Note: the PDK is modified. The flow below ran on IHP SG13G2 with a modified .lib file, in which the cells' delays, pin capacitances and power were randomly rescaled. The results are therefore not those of the original IHP SG13G2. The other PDK files (.lef, .gds, wire RC) are unchanged.

$ cat src/rtl/coarse_peak_finder_pkg.sv
// -----------------------------------------------------------------------------
// coarse_peak_finder_pkg
//
// Shared definitions for the coarse peak finder:
//   - default widths for the coarse bin index (Nb), the TDC code (Np),
//     the per-bin counter (Nc) and the number of valid codes per
//     acquisition (NEVT);
//   - the control FSM state encoding.
// -----------------------------------------------------------------------------
package coarse_peak_finder_pkg;

    // Coarse bin index width: 2**NB_DEFAULT histogram bins.
    localparam int NB_DEFAULT   = 4;
    // TDC timestamp width; the top Nb bits select the coarse bin.
    localparam int NP_DEFAULT   = 8;
    // Per-bin counter width; counts saturate at 2**Nc-1.
    localparam int NC_DEFAULT   = 8;
    // Valid codes accepted per acquisition before the scan starts.
    localparam int NEVT_DEFAULT = 255;

    typedef enum logic [2:0] {
        ST_IDLE  = 3'd0,
        ST_CLEAR = 3'd1,
        ST_ACCUM = 3'd2,
        ST_SCAN  = 3'd3,
        ST_DONE  = 3'd4
    } cpf_state_t;

endpackage : coarse_peak_finder_pkg

$ cat src/rtl/coarse_peak_finder_histogram_ram.sv
// -----------------------------------------------------------------------------
// histogram_ram
//
// Bin storage for the coarse peak finder: 2**AW words of DW bits, one
// synchronous write port and one registered read port. A read of an address
// being written in the same cycle returns the old contents; the owner is
// responsible for forwarding. Contents are not reset.
//
// Ports:
//   clk    - clock, rising edge
//   we     - write enable
//   waddr  - write address
//   wdata  - write data
//   raddr  - read address (sampled on the rising edge)
//   rdata  - registered read data, valid the cycle after raddr
// -----------------------------------------------------------------------------
module histogram_ram #(
    parameter int AW = 4,
    parameter int DW = 8
) (
    input  logic          clk,
    input  logic          we,
    input  logic [AW-1:0] waddr,
    input  logic [DW-1:0] wdata,
    input  logic [AW-1:0] raddr,
    output logic [DW-1:0] rdata
);

    localparam int DEPTH = 1 << AW;

    logic [DW-1:0] mem [0:DEPTH-1];

    always_ff @(posedge clk) begin
        if (we) begin
            mem[waddr] <= wdata;
        end
        rdata <= mem[raddr];
    end

endmodule : histogram_ram

$ cat src/rtl/coarse_peak_finder.sv
// -----------------------------------------------------------------------------
// coarse_peak_finder
//
// Builds a coarse histogram of TDC timestamps and reports the fullest bin.
// On start the histogram is cleared one bin per cycle (CLEAR), then NEVT
// valid codes are binned by their top Nb bits (ACCUM), then all bins are
// read in ascending order to find the maximum (SCAN), and the result is
// presented together with a one-cycle peakDone pulse (DONE).
//
// Ports:
//   clk        - clock, rising edge
//   rst        - synchronous active-high reset
//   start      - begin an acquisition, only honoured in IDLE
//   tdcValid   - qualifies tdcCode, only honoured in ACCUM
//   tdcCode    - TDC timestamp, top Nb bits select the bin
//   peakCH     - index of the fullest bin (lowest index on ties)
//   peakCount  - count held in peakCH (saturating)
//   peakDone   - one-cycle pulse, peakCH/peakCount valid in that cycle
//   busy       - high in every state except IDLE
// -----------------------------------------------------------------------------
module coarse_peak_finder
    import coarse_peak_finder_pkg::*;
#(
    parameter int Nb   = NB_DEFAULT,
    parameter int Np   = NP_DEFAULT,
    parameter int Nc   = NC_DEFAULT,
    parameter int NEVT = NEVT_DEFAULT
) (
    input  logic          clk,
    input  logic          rst,
    input  logic          start,
    input  logic          tdcValid,
    input  logic [Np-1:0] tdcCode,
    output logic [Nb-1:0] peakCH,
    output logic [Nc-1:0] peakCount,
    output logic          peakDone,
    output logic          busy
);

    localparam int            EW       = $clog2(NEVT + 1);
    localparam logic [Nb-1:0] LAST_BIN = '1;
    localparam logic [Nc-1:0] CNT_MAX  = '1;
    localparam logic [EW-1:0] EVT_LAST = EW'(NEVT - 1);

    // ------------------------------------------------------------------
    // Control state
    // ------------------------------------------------------------------
    cpf_state_t    state_reg, state_next;
    logic [Nb-1:0] addr_reg, addr_next;     // clear / scan bin index
    logic [EW-1:0] evt_reg, evt_next;       // accepted codes this run

    // Increment pipeline: stage 1 issues the read, stage 2 writes back.
    logic          s2_valid_reg;
    logic [Nb-1:0] s2_bin_reg;

    // Last write issued to the RAM, used to patch read-during-write data.
    logic          lw_valid_reg;
    logic [Nb-1:0] lw_addr_reg;
    logic [Nc-1:0] lw_data_reg;

    // Address whose data is currently on ram_rdata.
    logic [Nb-1:0] raddr_q_reg;

    // Max tracking.
    logic          cmp_valid_reg;           // ram_rdata holds a scanned bin
    logic [Nb-1:0] run_ch_reg;
    logic [Nc-1:0] run_cnt_reg;
    logic [Nb-1:0] peak_ch_reg;
    logic [Nc-1:0] peak_cnt_reg;

    // RAM port signals.
    logic          ram_we;
    logic [Nb-1:0] ram_waddr;
    logic [Nc-1:0] ram_wdata;
    logic [Nb-1:0] ram_raddr;
    logic [Nc-1:0] ram_rdata;

    logic [Nb-1:0] code_bin;
    logic          accept;
    logic [Nc-1:0] bin_data;
    logic [Nc-1:0] inc_data;
    logic [Nb-1:0] cand_ch;
    logic [Nc-1:0] cand_cnt;

    assign code_bin = tdcCode[Np-1 -: Nb];
    assign accept   = (state_reg == ST_ACCUM) && tdcValid;

    // The fine part of the timestamp plays no role in coarse binning.
    generate
        if (Np > Nb) begin : g_fine_bits
            logic fine_unused;
            assign fine_unused = ^tdcCode[Np-Nb-1:0];
        end
    endgenerate

    // ------------------------------------------------------------------
    // Bin storage
    // ------------------------------------------------------------------
    histogram_ram #(
        .AW (Nb),
        .DW (Nc)
    ) u_ram (
        .clk   (clk),
        .we    (ram_we),
        .waddr (ram_waddr),
        .wdata (ram_wdata),
        .raddr (ram_raddr),
        .rdata (ram_rdata)
    );

    // The RAM returns old data when the same address was written on the
    // edge that captured the read; the write that happened on that edge is
    // the only one that can be missing, so a single-entry bypass suffices.
    // This covers back-to-back increments of one bin and the scan of a bin
    // whose final increment lands in the first SCAN cycle.
    assign bin_data = (lw_valid_reg && (lw_addr_reg == raddr_q_reg)) ? lw_data_reg
                                                                     : ram_rdata;
    assign inc_data = (bin_data == CNT_MAX) ? bin_data : bin_data + 1'b1;

    always_comb begin
        ram_we    = 1'b0;
        ram_waddr = s2_bin_reg;
        ram_wdata = inc_data;
        if (state_reg == ST_CLEAR) begin
            ram_we    = 1'b1;
            ram_waddr = addr_reg;
            ram_wdata = '0;
        end else if (s2_valid_reg) begin
            ram_we    = 1'b1;
        end
        ram_raddr = (state_reg == ST_ACCUM) ? code_bin : addr_reg;
    end

    // ------------------------------------------------------------------
    // Max tracking: strictly greater replaces, so ties keep the lower bin.
    // ------------------------------------------------------------------
    always_comb begin
        cand_ch  = run_ch_reg;
        cand_cnt = run_cnt_reg;
        if (cmp_valid_reg && (bin_data > run_cnt_reg)) begin
            cand_ch  = raddr_q_reg;
            cand_cnt = bin_data;
        end
    end

    // ------------------------------------------------------------------
    // FSM next-state logic
    // ------------------------------------------------------------------
    always_comb begin
        state_next = state_reg;
        addr_next  = addr_reg;
        evt_next   = evt_reg;
        case (state_reg)
            ST_IDLE: begin
                if (start) begin
                    state_next = ST_CLEAR;
                    addr_next  = '0;
                end
            end
            ST_CLEAR: begin
                // addr wraps back to 0 on leaving, ready for the scan.
                addr_next = addr_reg + 1'b1;
                if (addr_reg == LAST_BIN) begin
                    state_next = ST_ACCUM;
                end
            end
            ST_ACCUM: begin
                if (tdcValid) begin
                    if (evt_reg == EVT_LAST) begin
                        evt_next   = '0;
                        addr_next  = '0;
                        state_next = ST_SCAN;
                    end else begin
                        evt_next = evt_reg + 1'b1;
                    end
                end
            end
            ST_SCAN: begin
                addr_next = addr_reg + 1'b1;
                if (addr_reg == LAST_BIN) begin
                    state_next = ST_DONE;
                end
            end
            ST_DONE: begin
                state_next = ST_IDLE;
            end
            default: begin
                state_next = ST_IDLE;
            end
        endcase
    end

    // ------------------------------------------------------------------
    // Control registers (reset)
    // ------------------------------------------------------------------
    always_ff @(posedge clk) begin
        if (rst) begin
            state_reg     <= ST_IDLE;
            addr_reg      <= '0;
            evt_reg       <= '0;
            s2_valid_reg  <= 1'b0;
            lw_valid_reg  <= 1'b0;
            cmp_valid_reg <= 1'b0;
            peak_ch_reg   <= '0;
            peak_cnt_reg  <= '0;
        end else begin
            state_reg     <= state_next;
            addr_reg      <= addr_next;
            evt_reg       <= evt_next;
            s2_valid_reg  <= accept;
            lw_valid_reg  <= ram_we;
            cmp_valid_reg <= (state_reg == ST_SCAN);
            if (state_reg == ST_DONE) begin
                peak_ch_reg  <= cand_ch;
                peak_cnt_reg <= cand_cnt;
            end
        end
    end

    // ------------------------------------------------------------------
    // Datapath registers (no reset needed; qualified by control above)
    // ------------------------------------------------------------------
    always_ff @(posedge clk) begin
        s2_bin_reg  <= code_bin;
        lw_addr_reg <= ram_waddr;
        lw_data_reg <= ram_wdata;
        raddr_q_reg <= ram_raddr;
        // The running maximum is cleared while accumulating so every scan
        // starts from (0, 0); an empty histogram therefore reports (0, 0).
        if (state_reg == ST_ACCUM) begin
            run_ch_reg  <= '0;
            run_cnt_reg <= '0;
        end else if (cmp_valid_reg) begin
            run_ch_reg  <= cand_ch;
            run_cnt_reg <= cand_cnt;
        end
    end

    // ------------------------------------------------------------------
    // Outputs: the last bin's comparison completes in DONE, so the result
    // is taken straight from the comparator in that cycle and held after.
    // ------------------------------------------------------------------
    assign peakDone  = (state_reg == ST_DONE);
    assign busy      = (state_reg != ST_IDLE);
    assign peakCH    = (state_reg == ST_DONE) ? cand_ch  : peak_ch_reg;
    assign peakCount = (state_reg == ST_DONE) ? cand_cnt : peak_cnt_reg;

endmodule : coarse_peak_finder
$ cat config.mk
export PLATFORM = ihp-sg13g2
export DESIGN_NAME = coarse_peak_finder
export DESIGN_NICKNAME = d
export VERILOG_FILES = /design/src/rtl/coarse_peak_finder_pkg.sv /design/src/rtl/coarse_peak_finder_histogram_ram.sv /design/src/rtl/coarse_peak_finder.sv
export SDC_FILE = /design/constraint.sdc
export NUM_CORES = 1
export LEC_CHECK = 0
export BUFFER_PORTS_ARGS = -buffer_cell sg13g2_buf_2
export CAP_MARGIN = 5
export CORE_ASPECT_RATIO = 0.5
export CORE_UTILIZATION = 56
export CTS_CLUSTER_SIZE = 5
export DETAILED_ROUTE_END_ITERATION = 8
export LIB_FILES = /design/modified/sg13g2_stdcell_typ_1p20V_25C.lib
export PLACE_DENSITY = 0.75
export SLEW_MARGIN = 5
export SYNTH_ARGS = -nofsm -noshare
export SYNTH_HDL_FRONTEND = slang
export SYNTH_SLANG_ARGS = --single-unit
$ cat constraint.sdc
create_clock -name clk -period 1.75 [get_ports clk]
set_input_delay 0.35 -clock clk [delete_from_list [all_inputs] [get_ports clk]]
set_output_delay 0.35 -clock clk [all_outputs]
set_load 0.005 [all_outputs]
$ cat ihp-sg13g2_excerpts/config.mk
# Some lines of ihp-sg13g2/config.mk
# The design's config.mk overrides what is set with ?=.
export DONT_USE_CELLS += \
sg13g2_lgcp_1 \
sg13g2_sighold \
sg13g2_slgcp_1 \
sg13g2_dfrbp_2
export IO_PLACER_V ?= Metal2
export IO_PLACER_H ?= Metal3
export CORE_MARGIN ?= 17.5
export PLACE_DENSITY ?= 0.65
export MIN_ROUTING_LAYER    ?= Metal2
export MAX_ROUTING_LAYER    ?= Metal5
$ cat ihp-sg13g2_excerpts/tech.lef
# Some lines of ihp-sg13g2/lef/sg13g2_tech.lef
LAYER Metal2
  TYPE ROUTING ;
  DIRECTION VERTICAL ;
  PITCH 0.48 ;
  WIDTH 0.20 ;
END Metal2
LAYER Metal3
  TYPE ROUTING ;
  DIRECTION HORIZONTAL ;
  PITCH 0.42 ;
  WIDTH 0.20 ;
END Metal3
LAYER Metal4
  TYPE ROUTING ;
  DIRECTION VERTICAL ;
  PITCH 0.48 ;
  WIDTH 0.20 ;
END Metal4
LAYER Metal5
  TYPE ROUTING ;
  DIRECTION HORIZONTAL ;
  PITCH 0.42 ;
  WIDTH 0.20 ;
END Metal5
# Some lines of ihp-sg13g2/lef/sg13g2_stdcell.lef
SITE CoreSite
  CLASS CORE ;
  SIZE 0.48 BY 3.78 ;
END CoreSite
$ cat ihp-sg13g2_excerpts/setRC.tcl
# Some lines of ihp-sg13g2/setRC.tcl
# Resistance in kohm and capacitance in pF, per um of wire. Final timing uses extracted values instead.
set_layer_rc -layer Metal2 -resistance 2.53519E-03 -capacitance 1.69121E-04
set_layer_rc -layer Metal3 -resistance 1.54329E-03 -capacitance 1.82832E-04
set_layer_rc -layer Metal4 -resistance 6.31424E-04 -capacitance 1.66454E-04
set_layer_rc -layer Metal5 -resistance 6.84051E-04 -capacitance 8.57431E-05
set_wire_rc -signal -resistance 2.07259E-03 -capacitance 1.73072E-04
set_wire_rc -clock -resistance 2.48603E-03 -capacitance 1.44812E-04
$ cat ihp-sg13g2_excerpts/modified/cells.lib
/* modified .lib (not the original values) */
/* Excerpt of the modified library that the flow read. It holds, for a selection of cell families,
   the type with the most instances after synthesis of run 1. It also covers part of the worst setup
   path after synthesis of run 1. Delay tables are given for some arcs of that path, cut to the rows
   and columns near its slews and loads. Of an arc's conditions, only those that set its delay on
   the path are kept. The other tables are samples, cut to their first index points. Other cells,
   attributes and tables are omitted. */
/* /design/modified/sg13g2_stdcell_typ_1p20V_25C.lib (modified) */
library (sg13g2_stdcell_typ_1p20V_25C) {
  delay_model : table_lookup;
  capacitive_load_unit (1,pf);
  leakage_power_unit : "1pW";
  time_unit : "1ns";
  voltage_unit : "1V";
  input_threshold_pct_fall : 50;
  input_threshold_pct_rise : 50;
  nom_voltage : 1.2;
  output_threshold_pct_fall : 50;
  output_threshold_pct_rise : 50;
  slew_lower_threshold_pct_fall : 20;
  slew_lower_threshold_pct_rise : 20;
  slew_upper_threshold_pct_fall : 80;
  slew_upper_threshold_pct_rise : 80;
  power_lut_template (POWER_7x7ds1) {
    variable_1 : input_transition_time;
    variable_2 : total_output_net_capacitance;
  }
  lu_table_template (TIMING_DELAY_7x7ds1) {
    variable_1 : input_net_transition;
    variable_2 : total_output_net_capacitance;
  }
  power_lut_template (passive_POWER_7x1ds1) {
    variable_1 : input_transition_time;
  }
  cell (sg13g2_a21oi_1) {
    area : 9.072;
    cell_leakage_power : 136.228;
    pin (Y) {
      direction : "output";
      function : "!((A1*A2)+B1)";
      max_capacitance : 0.3;
    }
    pin (A1) {
      direction : "input";
      capacitance : 0.00286322;
    }
    pin (A2) {
      direction : "input";
      capacitance : 0.00289702;
    }
    pin (B1) {
      direction : "input";
      capacitance : 0.00273438;
    }
  }
  cell (sg13g2_a221oi_1) {
    area : 14.5152;
    pin (Y) {
      direction : "output";
      function : "!((A1*A2)+(B1*B2)+C1)";
      max_capacitance : 0.3;
      timing () {
        related_pin : "A1";
        timing_sense : negative_unate;
        timing_type : combinational;
        when : "(A2 * B1 * !B2 * !C1)";
        cell_rise (TIMING_DELAY_7x7ds1) {
          index_1 ("0.0186, 0.0966");
          index_2 ("0.001, 0.0234");
          values ( \
            "0.0758209, 0.218219", \
            "0.0959473, 0.239838" \
          );
        }
      }
    }
    pin (A1) {
      direction : "input";
      capacitance : 0.00281822;
    }
    pin (A2) {
      direction : "input";
      capacitance : 0.00285235;
    }
    pin (B1) {
      direction : "input";
      capacitance : 0.0027783;
    }
    pin (B2) {
      direction : "input";
      capacitance : 0.00286956;
    }
    pin (C1) {
      direction : "input";
      capacitance : 0.0027131;
    }
  }
  cell (sg13g2_and2_1) {
    area : 9.072;
    cell_leakage_power : 238.065;
    pin (X) {
      direction : "output";
      function : "(A*B)";
      max_capacitance : 0.3;
      timing () {
        related_pin : "A";
        timing_sense : positive_unate;
        timing_type : combinational;
        cell_rise (TIMING_DELAY_7x7ds1) {
          index_1 ("0.0186, 0.0966");
          index_2 ("0.001, 0.0234, 0.039");
          values ( \
            "0.0556899, 0.113469, 0.150179", \
            "0.0827292, 0.141326, 0.177972" \
          );
        }
      }
    }
    pin (A) {
      direction : "input";
      capacitance : 0.00251713;
    }
    pin (B) {
      direction : "input";
      capacitance : 0.00251076;
    }
  }
  cell (sg13g2_buf_1) {
    area : 7.2576;
    cell_leakage_power : 215.118;
    pin (X) {
      direction : "output";
      function : "A";
      max_capacitance : 0.3;
    }
    pin (A) {
      direction : "input";
      capacitance : 0.00176544;
    }
  }
  cell (sg13g2_buf_8) {
    area : 23.5872;
    pin (X) {
      direction : "output";
      function : "A";
      max_capacitance : 2.4;
      timing () {
        related_pin : "A";
        timing_sense : positive_unate;
        timing_type : combinational;
        cell_rise (TIMING_DELAY_7x7ds1) {
          index_1 ("0.0186, 0.0966");
          index_2 ("0.001, 0.1872, 0.312");
          values ( \
            "0.0525182, 0.120988, 0.162223", \
            "0.0880578, 0.157633, 0.198728" \
          );
        }
      }
    }
    pin (A) {
      direction : "input";
      capacitance : 0.00668131;
    }
  }
  cell (sg13g2_dfrbpq_1) {
    area : 48.9888;
    cell_leakage_power : 878.088;
    pin (Q) {
      direction : "output";
      function : "IQ";
      max_capacitance : 0.3;
      timing () {
        related_pin : "CLK";
        timing_sense : non_unate;
        timing_type : rising_edge;
        cell_rise (TIMING_DELAY_7x7ds1) {
          index_1 ("0.0186, 0.0966");
          index_2 ("0.001, 0.0234");
          values ( \
            "0.121923, 0.172814", \
            "0.151229, 0.202568" \
          );
        }
      }
    }
    pin (CLK) {
      direction : "input";
      capacitance : 0.00299125;
      internal_power () {
        rise_power (passive_POWER_7x1ds1) {
          index_1 ("0.0186, 0.0966, 0.174");
          values ( \
            "0.0160179, 0.0154577, 0.015496" \
          );
        }
      }
    }
    pin (D) {
      direction : "input";
      capacitance : 0.00153319;
    }
    pin (RESET_B) {
      direction : "input";
      capacitance : 0.00549359;
    }
    ff (IQ,IQN) {
      clear : "RESET_B'";
      clocked_on : "CLK";
      next_state : "D";
    }
  }
  cell (sg13g2_inv_1) {
    area : 5.4432;
    cell_leakage_power : 137.347;
    pin (Y) {
      direction : "output";
      function : "!(A)";
      max_capacitance : 0.3;
      timing () {
        related_pin : "A";
        timing_sense : negative_unate;
        timing_type : combinational;
        cell_rise (TIMING_DELAY_7x7ds1) {
          index_1 ("0.0186, 0.0966");
          index_2 ("0.001, 0.0234, 0.039");
          values ( \
            "0.0121332, 0.0500892, 0.0756008", \
            "0.0235017, 0.0751536, 0.101682" \
          );
        }
      }
    }
    pin (A) {
      direction : "input";
      capacitance : 0.00229396;
    }
  }
  cell (sg13g2_mux2_1) {
    area : 18.144;
    cell_leakage_power : 413.85;
    pin (X) {
      direction : "output";
      function : "(!S*A0)+(S*A1)";
      max_capacitance : 0.3;
      timing () {
        related_pin : "S";
        timing_sense : negative_unate;
        timing_type : combinational;
        when : "(A0 * !A1)";
        cell_fall (TIMING_DELAY_7x7ds1) {
          index_1 ("0.0186, 0.0966, 0.174");
          index_2 ("0.001, 0.0234, 0.039");
          values ( \
            "0.115044, 0.169888, 0.199873", \
            "0.142753, 0.197538, 0.227624", \
            "0.160411, 0.215097, 0.245307" \
          );
        }
      }
      internal_power () {
        related_pin : "S";
        rise_power (POWER_7x7ds1) {
          index_1 ("0.0186, 0.0966, 0.174");
          index_2 ("0.001, 0.0234");
          values ( \
            "0.0168828, 0.0175907", \
            "0.0167129, 0.0173849", \
            "0.0166549, 0.0171952" \
          );
        }
      }
    }
    pin (A0) {
      direction : "input";
      capacitance : 0.00305861;
    }
    pin (A1) {
      direction : "input";
      capacitance : 0.00317307;
    }
    pin (S) {
      direction : "input";
      capacitance : 0.00555534;
    }
  }
  cell (sg13g2_nand2_1) {
    area : 7.2576;
    cell_leakage_power : 90.9951;
    pin (Y) {
      direction : "output";
      function : "!(A*B)";
      max_capacitance : 0.3;
    }
    pin (A) {
      direction : "input";
      capacitance : 0.00317452;
    }
    pin (B) {
      direction : "input";
      capacitance : 0.00327593;
    }
  }
  cell (sg13g2_nand3_1) {
    area : 9.072;
    pin (Y) {
      direction : "output";
      function : "!(A*B*C)";
      max_capacitance : 0.3;
      timing () {
        related_pin : "B";
        timing_sense : negative_unate;
        timing_type : combinational;
        cell_fall (TIMING_DELAY_7x7ds1) {
          index_1 ("0.0186, 0.0966, 0.174");
          index_2 ("0.001, 0.0234");
          values ( \
            "0.0389198, 0.137709", \
            "0.0578897, 0.162837", \
            "0.0703989, 0.185866" \
          );
        }
      }
    }
    pin (A) {
      direction : "input";
      capacitance : 0.00316775;
    }
    pin (B) {
      direction : "input";
      capacitance : 0.00331044;
    }
    pin (C) {
      direction : "input";
      capacitance : 0.00327709;
    }
  }
  cell (sg13g2_nor2_1) {
    area : 7.2576;
    cell_leakage_power : 158.384;
    pin (Y) {
      direction : "output";
      function : "!(A+B)";
      max_capacitance : 0.3;
    }
    pin (A) {
      direction : "input";
      capacitance : 0.00291905;
    }
    pin (B) {
      direction : "input";
      capacitance : 0.0028023;
    }
  }
  cell (sg13g2_nor2_2) {
    area : 10.8864;
    pin (Y) {
      direction : "output";
      function : "!(A+B)";
      max_capacitance : 0.3;
      timing () {
        related_pin : "A";
        timing_sense : negative_unate;
        timing_type : combinational;
        cell_rise (TIMING_DELAY_7x7ds1) {
          index_1 ("0.0966, 0.174");
          index_2 ("0.001, 0.0234");
          values ( \
            "0.0489279, 0.10678", \
            "0.0581805, 0.125369" \
          );
        }
      }
    }
    pin (A) {
      direction : "input";
      capacitance : 0.00557119;
    }
    pin (B) {
      direction : "input";
      capacitance : 0.00538015;
    }
  }
  cell (sg13g2_o21ai_1) {
    area : 9.072;
    cell_leakage_power : 153.234;
    pin (Y) {
      direction : "output";
      function : "!((A1+A2)*B1)";
      max_capacitance : 0.3;
      timing () {
        related_pin : "A1";
        timing_sense : negative_unate;
        timing_type : combinational;
        cell_rise (TIMING_DELAY_7x7ds1) {
          index_1 ("0.0186, 0.0966, 0.174");
          index_2 ("0.001, 0.0234, 0.039");
          values ( \
            "0.0394365, 0.13194, 0.195281", \
            "0.0562555, 0.151059, 0.214566", \
            "0.0671916, 0.167421, 0.231161" \
          );
        }
      }
      internal_power () {
        related_pin : "B1";
        rise_power (POWER_7x7ds1) {
          index_1 ("0.0186, 0.0966, 0.174");
          index_2 ("0.001, 0.0234, 0.039");
          values ( \
            "0.00203685, 0.00265452, 0.00264535", \
            "0.00185239, 0.00237064, 0.00241751", \
            "0.00203072, 0.00219666, 0.00236066" \
          );
        }
      }
    }
    pin (A1) {
      direction : "input";
      capacitance : 0.00259609;
    }
    pin (A2) {
      direction : "input";
      capacitance : 0.00257226;
    }
    pin (B1) {
      direction : "input";
      capacitance : 0.00247142;
    }
  }
  cell (sg13g2_or2_1) {
    area : 9.072;
    cell_leakage_power : 250.471;
    pin (X) {
      direction : "output";
      function : "(A+B)";
      max_capacitance : 0.3;
      timing () {
        related_pin : "A";
        timing_sense : positive_unate;
        timing_type : combinational;
        cell_rise (TIMING_DELAY_7x7ds1) {
          index_1 ("0.0186, 0.0966");
          index_2 ("0.001, 0.0234, 0.039");
          values ( \
            "0.0366384, 0.0795216, 0.107753", \
            "0.0607948, 0.104018, 0.132284" \
          );
        }
      }
    }
    pin (A) {
      direction : "input";
      capacitance : 0.00237;
    }
    pin (B) {
      direction : "input";
      capacitance : 0.00220524;
    }
  }
  cell (sg13g2_tiehi) {
    area : 7.2576;
    cell_leakage_power : 138.197;
    pin (L_HI) {
      direction : "output";
      function : "1";
    }
  }
  cell (sg13g2_xor2_1) {
    area : 14.5152;
    cell_leakage_power : 423.231;
    pin (X) {
      direction : "output";
      function : "(A^B)";
      max_capacitance : 0.3;
      timing () {
        related_pin : "A";
        timing_sense : non_unate;
        timing_type : combinational;
        cell_rise (TIMING_DELAY_7x7ds1) {
          index_1 ("0.0186, 0.0966, 0.174");
          index_2 ("0.001, 0.0234, 0.039");
          values ( \
            "0.0328867, 0.106774, 0.157378", \
            "0.0489102, 0.12531, 0.176079", \
            "0.058716, 0.140913, 0.192107" \
          );
        }
      }
    }
    pin (A) {
      direction : "input";
      capacitance : 0.00476857;
    }
    pin (B) {
      direction : "input";
      capacitance : 0.00426256;
    }
  }
}
The following results are with the modified .lib, not the original.
== Word-level counts from Yosys, hierarchy flattened ==
Memories as Yosys holds them, arrays and structs flattened. A register that Yosys moved wholly into a read port is not among the register bits.
Cells that the tools add are included.

* Register bits after elaboration: 62
* Bits in writable memories: 128
* Bits of input ports: 12
* Output and inout bits: 14
* Logic and storage cells: 66
* Memories: 1

{| class="wikitable"
|+ Memories
! memory !! depth !! width !! read ports !! clocked after memory_dff !! write ports !! line !! RTL
|-
| u_ram.mem || 16 || 8 || 1 || 1 || 1 || coarse_peak_finder_histogram_ram.sv:31 || <nowiki>logic [DW-1:0] mem [0:DEPTH-1];</nowiki>
|}

* Add/sub/neg operators: 3
* $lt $le $gt $ge: 1
* Eq/ne operators: 13
* Muxes and demuxes: 24
* Reductions and logical operators: 10

{| class="wikitable"
|+ Operators with widths
! operator !! number
|-
| $mux 8 || 6
|-
| $mux 4 || 7
|-
| $add 8x1->8 const B || 2
|-
| $eq 8x8->1 const B || 2
|-
| $mux 3 || 5
|-
| $pmux 3 s4 || 1
|-
| $pmux 4 s3 || 1
|-
| $gt 8x8->1 || 1
|-
| $eq 3x2->1 const B || 2
|-
| $ne 2x2->1 const B || 3
|-
| $reduce_bool 3->1 || 2
|-
| $reduce_and 5->1 || 1
|-
| $add 4x1->4 const B || 1
|-
| $eq 4x4->1 || 1
|-
| $eq 4x4->1 const B || 1
|-
| $mux 1 || 4
|-
| $ne 2x1->1 const B || 2
|-
| $reduce_and 4->1 || 1
|-
| $eq 3x1->1 const B || 1
|-
| $eq 3x3->1 const B || 1
|-
| $logic_and 1x1->1 || 3
|-
| $logic_not 3->1 || 1
|-
| $reduce_and 2->1 || 1
|-
| $reduce_or 2->1 || 1
|}

== Depth between registers and ports, before layout ==
Gate-level depths: netlist of run 1.

* Depth after elaboration: 7
* Gate-level depth with buffers: 12
* Gate-level depth less buffers: 8

== Modules after synthesis ==
Synthesis of run 1 repeated with hierarchy kept, for this count alone.

* Cells, all modules: 854
* Area, all modules: 18,457.1 µm²

{| class="wikitable"
|+ Modules (own cells, without submodules)
! module !! instances !! cells each !! area each (µm²) !! sequential area each (µm²)
|-
| histogram_ram || 1 || 394 || 11,357.5 || 6,662.5
|-
| coarse_peak_finder || 1 || 460 || 7,099.6 || 3,037.3
|}

== Worst setup path after synthesis of run 1 ==
No wires, ideal clock.

* Path kind: flip-flop to output port
* Start point: register raddr_q_reg[2]
* End point: output port peakCount[2]
* Arrival: 1,108 ps
* Data required time: 1,400 ps
* Setup slack: 292 ps
* Cell stages (with the launch flop): 11
* Path buffers: 3
* Path through: dfrbpq_1 > nand2b_2 > nand4_1 > nor2_2 > buf_8 > mux2_1 > a221oi_1 > buf_4 > buf_4 > a21o_1 > nand3_1

* Longest elaborated chain between the ends: 7

{| class="wikitable"
|+ Ends and longest elaborated chain
! element !! line !! RTL
|-
| start: declaration || coarse_peak_finder.sv:62 || <nowiki>logic [Nb-1:0] raddr_q_reg;</nowiki>
|-
| start signal: assignment || coarse_peak_finder.sv:227 || <nowiki>raddr_q_reg <= ram_raddr;</nowiki>
|-
| $eq 4x4->1 (*) || coarse_peak_finder.sv:116 || <nowiki>assign bin_data = (lw_valid_reg && (lw_addr_reg == raddr_q_reg)) ? lw_data_reg</nowiki>
|-
| $logic_and 1x1->1 (*) || coarse_peak_finder.sv:116 ||
|-
| $mux 8 (*) || coarse_peak_finder.sv:116 ||
|-
| $gt 8x8->1 || coarse_peak_finder.sv:140 || <nowiki>if (cmp_valid_reg && (bin_data > run_cnt_reg)) begin</nowiki>
|-
| $logic_and 1x1->1 || coarse_peak_finder.sv:140 ||
|-
| $mux 8 (*) || coarse_peak_finder.sv:140 ||
|-
| $mux 8 (*) || n/a ||
|-
| end: declaration || coarse_peak_finder.sv:35 || <nowiki>output logic [Nc-1:0] peakCount,</nowiki>
|}

Every way passes the cells marked *; elsewhere a longest branch is shown, timed or not.

== Worst setup path after layout of run 1 ==
* Start point: register raddr_q_reg[2]
* End point: register peak_cnt_reg[4]

* Longest elaborated chain between the ends: 7

{| class="wikitable"
|+ Ends and longest elaborated chain
! element !! line !! RTL
|-
| $eq 4x4->1 (*) || coarse_peak_finder.sv:116 ||
|-
| $logic_and 1x1->1 (*) || coarse_peak_finder.sv:116 ||
|-
| $mux 8 (*) || coarse_peak_finder.sv:116 ||
|-
| $gt 8x8->1 || coarse_peak_finder.sv:140 ||
|-
| $logic_and 1x1->1 || coarse_peak_finder.sv:140 ||
|-
| $mux 8 (*) || coarse_peak_finder.sv:140 ||
|-
| $mux 8 (*) || n/a ||
|-
| end signal: assignment || coarse_peak_finder.sv:215 || <nowiki>peak_cnt_reg <= cand_cnt;</nowiki>
|-
| end: declaration || coarse_peak_finder.sv:69 || <nowiki>logic [Nc-1:0] peak_cnt_reg;</nowiki>
|}

Marked as above.
A chain may end at the register's enable or synchronous reset.

== Cells and area after synthesis of run 1, for the excerpt's cell types ==
{| class="wikitable"
|+ Instances and area
! cell type !! number !! area (µm²)
|-
| dfrbpq_1 || 198 || 9,699.8
|-
| mux2_1 || 111 || 2,014.0
|-
| nand2_1 || 63 || 457.2
|-
| o21ai_1 || 56 || 508.0
|-
| nand3_1 || 47 || 426.4
|-
| nor2_1 || 40 || 290.3
|-
| buf_1 || 35 || 254.0
|-
| a21oi_1 || 34 || 308.4
|-
| or2_1 || 29 || 263.1
|-
| inv_1 || 22 || 119.8
|-
| xor2_1 || 18 || 261.3
|-
| buf_8 || 10 || 235.9
|-
| and2_1 || 9 || 81.6
|-
| a221oi_1 || 8 || 116.1
|-
| nor2_2 || 1 || 10.9
|-
| tiehi || 1 || 7.3
|-
| other types (19) || 232 || 3,655.9
|-
| all cells || 914 || 18,710.0
|}

== Cell delays on the worst setup path before layout of run 1 ==
No wires, ideal clock.

* Path kind: flip-flop to output port
* Launch clock arrival: 0.0000 ns

{| class="wikitable"
|+ Arc by arc
! cell type !! timing arc !! edge in and out !! input slew (ns) !! output load (pF) !! cell delay (ns)
|-
| dfrbpq_1 || CLK->Q || rise->rise || 0.0000 || 0.0120 || 0.1399
|-
| nand2b_2 || A_N->Y || rise->rise || 0.0464 || 0.0060 || 0.0652
|-
| nand4_1 || C->Y || rise->fall || 0.0228 || 0.0157 || 0.1442
|-
| nor2_2 || A->Y || fall->rise || 0.1491 || 0.0068 || 0.0718
|-
| buf_8 || A->X || rise->rise || 0.0524 || 0.0286 || 0.0782
|-
| mux2_1 || S->X || rise->fall || 0.0274 || 0.0109 || 0.1424
|-
| a221oi_1 || A1->Y || fall->rise || 0.0481 || 0.0051 || 0.1095
|-
| buf_4 || A->X || rise->rise || 0.0943 || 0.0258 || 0.1240
|-
| buf_4 || A->X || rise->rise || 0.0426 || 0.0308 || 0.1016
|-
| a21o_1 || A2->X || rise->rise || 0.0453 || 0.0034 || 0.0736
|-
| nand3_1 || B->Y || rise->fall || 0.0230 || 0.0050 || 0.0577
|}

* Arrival: 1.1082 ns
* Data required time: 1.4000 ns
* Setup slack: 0.2918 ns

The following results are with the modified .lib, not the original.
==> flow_metrics.tcl, run 1 <==
set metrics [dict create \
    gp_congestion 0.4530 \
    seq_area_frac_synth_pct 51.84 \
    clkPwrFrac_pct 36.0 \
    grt.total_usage_pct 9.046 \
    finalHoldViolCount 0 \
    crit_type "reg -> reg" \
    tightest_slew_ns 0.3153 \
    cts-root-buf "buf_8" \
    cp_data_required_time_ns 1.97 \
    maxCapViolCount 0 \
    crit_arrival_ns 2.11 \
    final_area_um2 22340 \
    yosysTopAreaCell "dfrbpq_1" \
    crit_family "buffers and inverters" \
    core_um2 32210 \
    fmax_ghz 0.5296 \
    num_antenna_cells 0 \
    yosys_warnings 1 \
    setup_viol 14 \
    taps 0 \
    postCtsHoldBufs 0 \
    path_common_cell "buf_1" \
    finalWorstSetupSlack_ns -0.1383 \
    grt-ovfl-total 0 \
    die_y_um 164.3 \
    detail_route.wl_per_cell_um 26.85 \
    dp_hpwl_um 24290 \
    clock-sinks 198 \
    vias 7549 \
    fin_crit_sh_pct 107.9 \
    power_leakage_nw 1685 \
    nNetsFinal 1261 \
    fin_skew_ns 0.009166 \
    dr.first_iter.drc_count 490 \
    cp-end-kind "register" \
    p_comb_share_pct 7.7 \
    synthDistinctLibCells 35 \
    antenna_found_initial 0 \
    drt_wl_total_um 33640 \
    vias_per_cell 6.025 \
    clk_pin_slew_worst_paths_ns 0.03 \
    syn-instance-count 914 \
    worst-path-buf-inv 16 \
    hold_class "in -> reg" \
    synth_area_um2 18710 \
    grt_max_degree 17 \
    cp.depth 23 \
    path_max_fanout 7 \
    top_register "u_ram.mem" \
    finalWorstPathRequiredPeriod_ns 1.888 \
    crit_chain "nand2b_2, nand4_1, nor2_2, buf_8, or3_1, nand3_1, buf_2, buf_1, buf_1, buf_1, buf_1, buf_1, buf_1, buf_1, buf_1, buf_1, buf_1, buf_1, buf_1, buf_1, buf_1, nand4_1, nand3_1" \
    final.setup.tns_ns -1.235 \
    placed_cell_area_um2 20100 \
    synth_flop_cell "dfrbpq_1" \
    ys_ff_latch 198 \
    drv_fanout 1 \
    fin_util_pct 69.35 \
    cts_buffers 49 \
    antenna_left 0 \
    synth_area_per_cell_um2 20.47 \
    grt_pass1_vias 7663 \
    die_w_um 293.5 \
    rsz0062_at_grt "yes" \
    yosys.area.top_type_share_pct 51.84 \
    yosys.cell_count.top_type "dfrbpq_1" \
    swShare_pct 11.43 \
    htree_num_levels 5 \
    cts_buffer_depth 3 \
    intPower_w 0.01565 \
    critPathMaxStageDelay_ns 0.15 \
    hold_depth 1 \
    crit_slowest_cell "dfrbpq_2" \
    netlist_top_cells_area "dfrbpq_1 52%, mux2_1 11%, mux4_1 7.9%" \
    start_util_pct 58.08 \
    largest_reg_flops 128 \
    power_density_nw_per_um2 791.0 \
    total_power_w 0.01767 \
    clk_latency_ns 0.32 \
    max-slew-margin-rel_pct 87.42 \
    grt_pass1_wl_um 51570 \
    reg2reg_depth 23 \
    first_pass_iters 5 \
    ir_drop_mv 16.52 \
    maxSlewViolCount 0 \
    cp-start-kind "register" \
    seq_power_share_pct 56.3 \
    synth.top_cells.by_count "198 x dfrbpq_1, 111 x mux2_1, 63 x nand2_1" \
    io_buffers 21 \
    io_pins 26 \
    violations "max-fanout violations, negative setup slack" \
    layout-drive-gt1-share_pct 11.09 \
    fin_hold_ws_ns 0.1239 \
    drc 0 \
    floorplan.rows 33 \
    cts_tree "done" \
    die_area_um2 48210 \
    switchingPower_w 0.002020 \
    status "finished with violations" \
    area_delta_synth_final_pct 19.39 \
]
==> routing by layer <==
layer	vias up	wire, µm	GRT usage (%)
Metal5	-	20	0
Metal1	3896	-	-
Metal4	4	1448	0.1918
Metal2	3403	17710	22.62
Metal3	246	14470	14.30
==> per-stage QoR <==
stage	std cells	setup slack, ns
final	1253	-0.1383
after CTS	1217	-0.07752
after global routing	1253	-0.2440
after floorplan	1111	0.2918
after global placement	1147	0.1361
after detailed placement	1147	0.06478
==> cell usage in the layout, fill, tap and decap left out, types with 8 or more instances in the layout <==
master	n
a21oi_1	30
a21o_1	25
buf_16	18
nand2b_1	21
a221oi_1	8
or2_1	29
dfrbpq_2	8
and2_1	9
nor3_1	12
a21oi_2	10
o21ai_1	56
buf_2	45
nor4_1	8
xor2_1	18
mux2_1	111
buf_1	130
nand4_1	20
mux4_1	39
tiehi	198
dfrbpq_1	190
nand3_1	47
nor2b_1	17
buf_8	40
nand2_1	61
nor2_1	40
inv_1	22
==> kinds of logic after synthesis <==
| logic type | Yosys count | synth area share [%] |
|---|---|---|
| AND/OR/NAND/NOR | 289 | 13.68 |
| AO/OA/AOI/OAI | 131 | 7.263 |
| multiplexers | 152 | 18.92 |
| flip-flops | 198 | 51.84 |
| buffers and inverters | 119 | 6.391 |
| XOR/XNOR | 24 | 1.862 |
| other | 1 | 0.03879 |
==> final timing paths <==
path	slack, ns	from	endpoint
setup / recovery	-0.14	raddr_q_reg[2]	peak_cnt_reg[4]
hold / removal	0.12	tdcCode[6]	s2_bin_reg[2]
setup reg to reg	-0.14	raddr_q_reg[2]	peak_cnt_reg[4]
hold reg to reg	0.21	u_ram.mem[2][7]	u_ram.mem[2][7]
==> power groups by stage <==
| stage | Combinational [W] | Sequential (W) | Clock [W] |
|---|---|---|---|
| final | 0.00136 | 0.00994 | 0.00637 |
| after global routing | 0.00146 | 0.00996 | 0.00659 |
| after CTS | 0.00133 | 0.00994 | 0.00640 |
| after detailed placement | 0.00131 | 0.0100 | 0 |
| after global placement | 0.00128 | 0.0100 | 0 |
| after floorplan | 0.00121 | 0.00994 | 0 |
==> cell type report <==
| class | instances | area [µm²] |
|---|---|---|
| clock buffers | 55 | 1591 |
| tie cells | 198 | 1437 |
| flip-flops and latches | 198 | 9714 |
| repair buffers | 184 | 1608 |
| multi-input cells | 596 | 7869 |
| inverters | 22 | 119.8 |
| fillers | 1359 | 9874 |
==> timing repair <==
item | CTS | global route
setup buffers | 16 | 37
pin swaps | 11 | 13
endpoints found under the hold margin | 0 | 0
setup endpoints to repair | 12 | 12
gates resized for setup | 29 | 21
No activity file was read; power rests on OpenSTA's default activity.
==> inputs of run 2 (changes only) <==
- BUFFER_PORTS_ARGS: -buffer_cell sg13g2_buf_2 -> unset
- DONT_BUFFER_PORTS: unset -> 1
The following results are with the modified .lib, not the original.
==> flow_metrics.tcl, run 2 (synthesis results as in run 1) <==
set metrics [dict create \
    dpl.cell_count 1120 \
    antenna_found_initial 0 \
    vias_per_cell 6.106 \
    finalWorstPathRequiredPeriod_ns 1.825 \
    vias 7425 \
    grt-ovfl-total 0 \
    clock-sinks 198 \
    gp_congestion 0.4426 \
    fin_crit_sh_pct 104.3 \
    grt_max_degree 21 \
    layout_common_cells "198 x tiehi, 191 x dfrbpq_1, 111 x buf_1, 110 x mux2_1, 63 x nand2_1" \
    status "finished with violations" \
    maxSlewViolCount 0 \
    drt_wl_total_um 32190 \
    fin_skew_ns 0.009340 \
    dr.first_iter.drc_count 431 \
    crit_family "simple AND/OR/NAND/NOR gates" \
    setup_viol 12 \
    clk_pin_slew_worst_paths_ns 0.03 \
    maxCapViolCount 0 \
    violations "max-fanout violations, negative setup slack" \
    layout-drive-gt1-share_pct 9.868 \
    io_buffers 0 \
    path_common_cell "buf_8" \
    first_pass_iters 5 \
    nNetsFinal 1224 \
    rsz0062_at_grt "yes" \
    finalWorstSetupSlack_ns -0.07475 \
    cp-start-kind "register" \
    seq_power_share_pct 56.4 \
    cts_buffers 49 \
    htree_num_levels 5 \
    crit_arrival_ns 1.47 \
    crit_slowest_cell "mux2_2" \
    fmax_ghz 0.5480 \
    detail_route.wl_per_cell_um 26.47 \
    intPower_w 0.01562 \
    io_pins 26 \
    die_w_um 293.5 \
    core_um2 32210 \
    switchingPower_w 0.002010 \
    cts_buffer_depth 3 \
    clkPwrFrac_pct 36.1 \
    cts_tree "done" \
    cts-root-buf "buf_8" \
    grt_pass1_wl_um 50030 \
    cp-end-kind "primary output" \
    power_leakage_nw 1724 \
    antenna_left 0 \
    crit_type "reg -> out" \
    area_delta_synth_final_pct 17.92 \
    swShare_pct 11.40 \
    total_power_w 0.01764 \
    clk_latency_ns 0.31 \
    num_antenna_cells 0 \
    placed_cell_area_um2 19870 \
    hold_class "in -> reg" \
    floorplan.rows 33 \
    die_y_um 164.3 \
    final_common_cell "tiehi" \
    final_area_um2 22060 \
    grt_pass1_vias 7422 \
    taps 0 \
    path_max_fanout 5 \
    layout.cells.non_filler 1216 \
    p_comb_share_pct 7.5 \
    finalHoldViolCount 0 \
    fillers 1352 \
    max-slew-margin-rel_pct 87.67 \
    top_register "u_ram.mem" \
    tightest_slew_ns 0.3093 \
    drc 0 \
    ir_drop_mv 8.287 \
    grt.total_usage_pct 8.730 \
    power_density_nw_per_um2 799.3 \
    crit_chain "nand2b_1, nand4_1, nor2_2, mux2_2, a221oi_1, buf_2, buf_8, buf_8, a21o_1, nand3_1" \
    worst-path-buf-inv 3 \
    die_area_um2 48210 \
    largest_reg_flops 128 \
    critPathMaxStageDelay_ns 0.17 \
    start_util_pct 58.08 \
    dp_hpwl_um 23680 \
    drv_fanout 1 \
    cp_data_required_time_ns 1.40 \
]
-- run 2: cell types whose count changed in the layout (fill, tap and decap cells not counted), sizes merged --
cell,change
buf,-37
-- run 2: routing by layer --
layer / wire length [µm] / track usage (%) / vias up
Metal1: - / - / 3815
Metal2: 17110 / 22.09 / 3400
Metal3: 13990 / 13.69 / 208
Metal5: 1 / 0 / -
Metal4: 1083 / 0.07306 / 2
-- run 2: what timing repair did --
item / CTS / global route
hold buffers: 0 / 0
setup buffers: 24 / 24
endpoints found under the hold margin: 0 / 0
resized for setup: 32 / 26
pin swaps: 18 / 16
setup endpoints to repair: 12 / 14
-- run 2: final timing paths --
kind                                 startpoint              end  slack, ns  cells after the start
worst max-delay path             lw_addr_reg[2]     peakCount[7]      -0.07                     10
worst min-delay path                 tdcCode[7]    s2_bin_reg[3]       0.06                      0
worst max register to register   lw_addr_reg[2]   run_cnt_reg[0]       0.12                     19
worst min register to register  u_ram.mem[1][6]  u_ram.mem[1][6]       0.20                      2
-- run 2: layout make-up --
| class | instances | area, µm² | share of cell area, % |
|---|---|---|---|
| multi-input combinational | 596 | 7864 | 35.64 |
| tie | 198 | 1437 | 6.513 |
| clock buffer | 55 | 1591 | 7.212 |
| inverter | 22 | 119.8 | 0.5428 |
| timing repair buffer | 147 | 1339 | 6.069 |
| sequential | 198 | 9712 | 44.02 |
-- run 2: power by group through the flow --
stage / clock [W] / sequential (W) / combinational, W
final: 0.00637 / 0.00994 / 0.00133
after global routing: 0.00658 / 0.00997 / 0.00142
after CTS: 0.00640 / 0.00994 / 0.00130
after detailed placement: 0 / 0.0100 / 0.00128
after global placement: 0 / 0.0100 / 0.00125
after floorplan: 0 / 0.00994 / 0.00121
-- run 2: worst register-to-register path, stage delays in order (launching register included) --
cell	delay, ns
dfrbpq_1	0.15
nand2b_1	0.06
nand4_1	0.13
nor2_2	0.10
buf_8	0.10
buf_1	0.10
nand2b_1	0.06
a221oi_1	0.07
buf_1	0.08
buf_1	0.06
buf_1	0.05
buf_1	0.06
buf_1	0.07
buf_1	0.06
buf_1	0.06
buf_1	0.05
buf_1	0.06
buf_2	0.08
a21o_1	0.09
a21oi_1	0.05
-- run 2: stage by stage --
stage	setup WS, ns	hold WS, ns	setup TNS [ns]	utilization, %
final	-0.07475	0.06235	-0.6726	68.49
after global routing	-0.2037	0.03000	-2.109	68.49
after CTS	-0.09233	0.04171	-0.9369	67.62
after detailed placement	0.07440	0.1980	0	61.67
after global placement	0.1048	0.1960	0	61.67
after floorplan	0.2918	0.1878	0	-
==> inputs of run 3 (changes only) <==
- CORE_UTILIZATION: 56 -> 30
- PLACE_DENSITY: 0.75 -> unset
The following results are with the modified .lib, not the original.
==> flow_metrics.tcl, run 3 (synthesis results as in run 1) <==
set metrics [dict create \
    status "finished with violations" \
    violations "max-fanout violations" \
    p_comb_share_pct 6.4 \
    power_density_nw_per_um2 902.2 \
    fin_util_pct 36.47 \
    grt_pass1_vias 7501 \
    maxSlewViolCount 0 \
    clkPwrFrac_pct 44.3 \
    seq_area_um2 9714 \
    vias 7254 \
    nNetsFinal 1191 \
    intPower_w 0.01803 \
    cts-root-buf "buf_16" \
    drt_wl_total_um 32340 \
    cts_tree "done" \
    detail_route.wl_per_cell_um 27.34 \
    top_register "u_ram.mem" \
    die_area_um2 82130 \
    antenna_found_initial 0 \
    htree_num_levels 5 \
    start_util_pct 30.50 \
    dr.first_iter.drc_count 353 \
    crit_arrival_ns 1.37 \
    fmax_ghz 0.5801 \
    hold_start "tdcCode[5]" \
    path_max_fanout 6 \
    cts_buffer_depth 3 \
    fin_skew_ns 0.005031 \
    grt_pass1_wl_um 50410 \
    finalWorstSetupSlack_ns 0.02614 \
    placed_cell_area_um2 19800 \
    power_leakage_nw 5988 \
    grt-ovfl-total 0 \
    cp-end-kind "primary output" \
    crit_type "reg -> out" \
    fin_crit_sh_pct 98.51 \
    max-slew-margin-rel_pct 87.75 \
    postCtsHoldBufs 0 \
    reg2reg_slack_ns 0.18 \
    final_area_um2 22370 \
    rsz0062_at_grt "yes" \
    cp-start-kind "register" \
    largest_reg_flops 128 \
    num_antenna_cells 0 \
    vias_per_cell 6.132 \
    hold_class "in -> reg" \
    cp-startpoint "raddr_q_reg[3]" \
    die_y_um 211.6 \
    fillers 3710 \
    gp_congestion 0.4514 \
    swShare_pct 10.66 \
    pre_cts_ws_ns 0.1100 \
    floorplan.rows 46 \
    core_um2 61340 \
    drc 0 \
    grt.total_usage_pct 5.088 \
    reg2reg_depth 6 \
    cp-endpoint "peakCount[6]" \
    layout-drive-gt1-share_pct 9.045 \
    clk_pin_slew_worst_paths_ns 0.02 \
    r2r-start "state_reg[1]" \
    finalWorstPathRequiredPeriod_ns 1.724 \
    cp_data_required_time_ns 1.40 \
    drv_fanout 1 \
    first_pass_iters 4 \
    clk_latency_ns 0.25 \
    die_w_um 388.2 \
    ir_drop_mv 10.02 \
    finalHoldViolCount 0 \
    maxCapViolCount 0 \
    taps 0 \
    switchingPower_w 0.002152 \
    reg2reg_to "u_ram.rdata[1]" \
    cts_buffers 49 \
    multiInputGateArea_um2 7876 \
    clock-sinks 198 \
    seq_power_share_pct 49.3 \
    io_buffers 0 \
    layout_common_cells "198 x tiehi, 190 x dfrbpq_1, 110 x mux2_1, 93 x buf_1, 62 x nand2_1" \
    dp_hpwl_um 24130 \
    layout.cells.non_filler 1183 \
    antenna_left 0 \
    area_delta_synth_final_pct 19.58 \
    setup_viol 0 \
    io_pins 26 \
    grt_max_degree 21 \
    final_common_cell "tiehi" \
    dpl.cell_count 1112 \
    tightest_slew_ns 0.3072 \
]
[run 3: changes by cell type in the layout (fill, tap and decap cells not counted), sizes merged]
cell / previous run / this run
buf: 202 / 169
[run 3: area by class of cell]
cell class                      count  share of cell area, %
Sequential cell                   198                  43.42
Timing Repair Buffer              114                  4.095
Inverter                           22                 0.5352
Clock buffer                       55                  10.32
Tie cell                          198                  6.423
Multi-Input combinational cell    596                  35.20
[run 3: timing repair]
item | in CTS | in global routing
setup buffers | 7 | 10
endpoints found under the setup margin | 12 | 12
pin swaps | 7 | 19
cloned | 0 | 0
gates resized for setup | 20 | 12
[run 3: worst min path at each step]
stage          cells after the start  slack (ns)              end
5_1_grt                            0        0.10    s2_bin_reg[1]
4_1_cts                            0        0.11    s2_bin_reg[1]
3_3_place_gp                       2        0.20  u_ram.mem[6][7]
6_report                           0        0.13    s2_bin_reg[1]
3_5_place_dp                       2        0.20  u_ram.mem[2][6]
2_1_floorplan                      2        0.19  u_ram.mem[2][7]
[run 3: critical path, cell delays in order, from the launching register on]
cell      delay, ns
dfrbpq_2       0.15
xnor2_1        0.08
and4_2         0.21
nand3_1        0.08
and3_1         0.08
a221oi_1       0.13
buf_4          0.13
buf_8          0.07
a21o_1         0.07
nand3_1        0.12
[run 3: power groups by stage]
stage               combinational, W  clock [W]  sequential [W]
floorplan                    0.00121          0         0.00994
global placement             0.00125          0          0.0100
detailed placement           0.00127          0          0.0100
CTS                          0.00129    0.00900         0.00996
global route                 0.00139    0.00918         0.00999
finish                       0.00129    0.00894         0.00996
[run 3: metrics by stage]
stage	total power (W)	hold WS, ns	TNS, ns
5_1_grt	0.02056	0.1005	-0.9536
6_report	0.02019	0.1296	0
2_1_floorplan	0.01115	0.1878	0
4_1_cts	0.02024	0.1054	-0.01911
3_5_place_dp	0.01129	0.2002	0
3_3_place_gp	0.01124	0.1980	0
[run 3: per-layer routing]
layer   share of wire, %  vias up  global-route usage (%)  wire length [µm]
Metal5                 0        -                       0                 0
Metal4               2.9        0                  0.1126               929
Metal3                41      155                   7.735             13350
Metal2                56     3354                   13.01             18070
Metal1                 -     3745                       -                 -
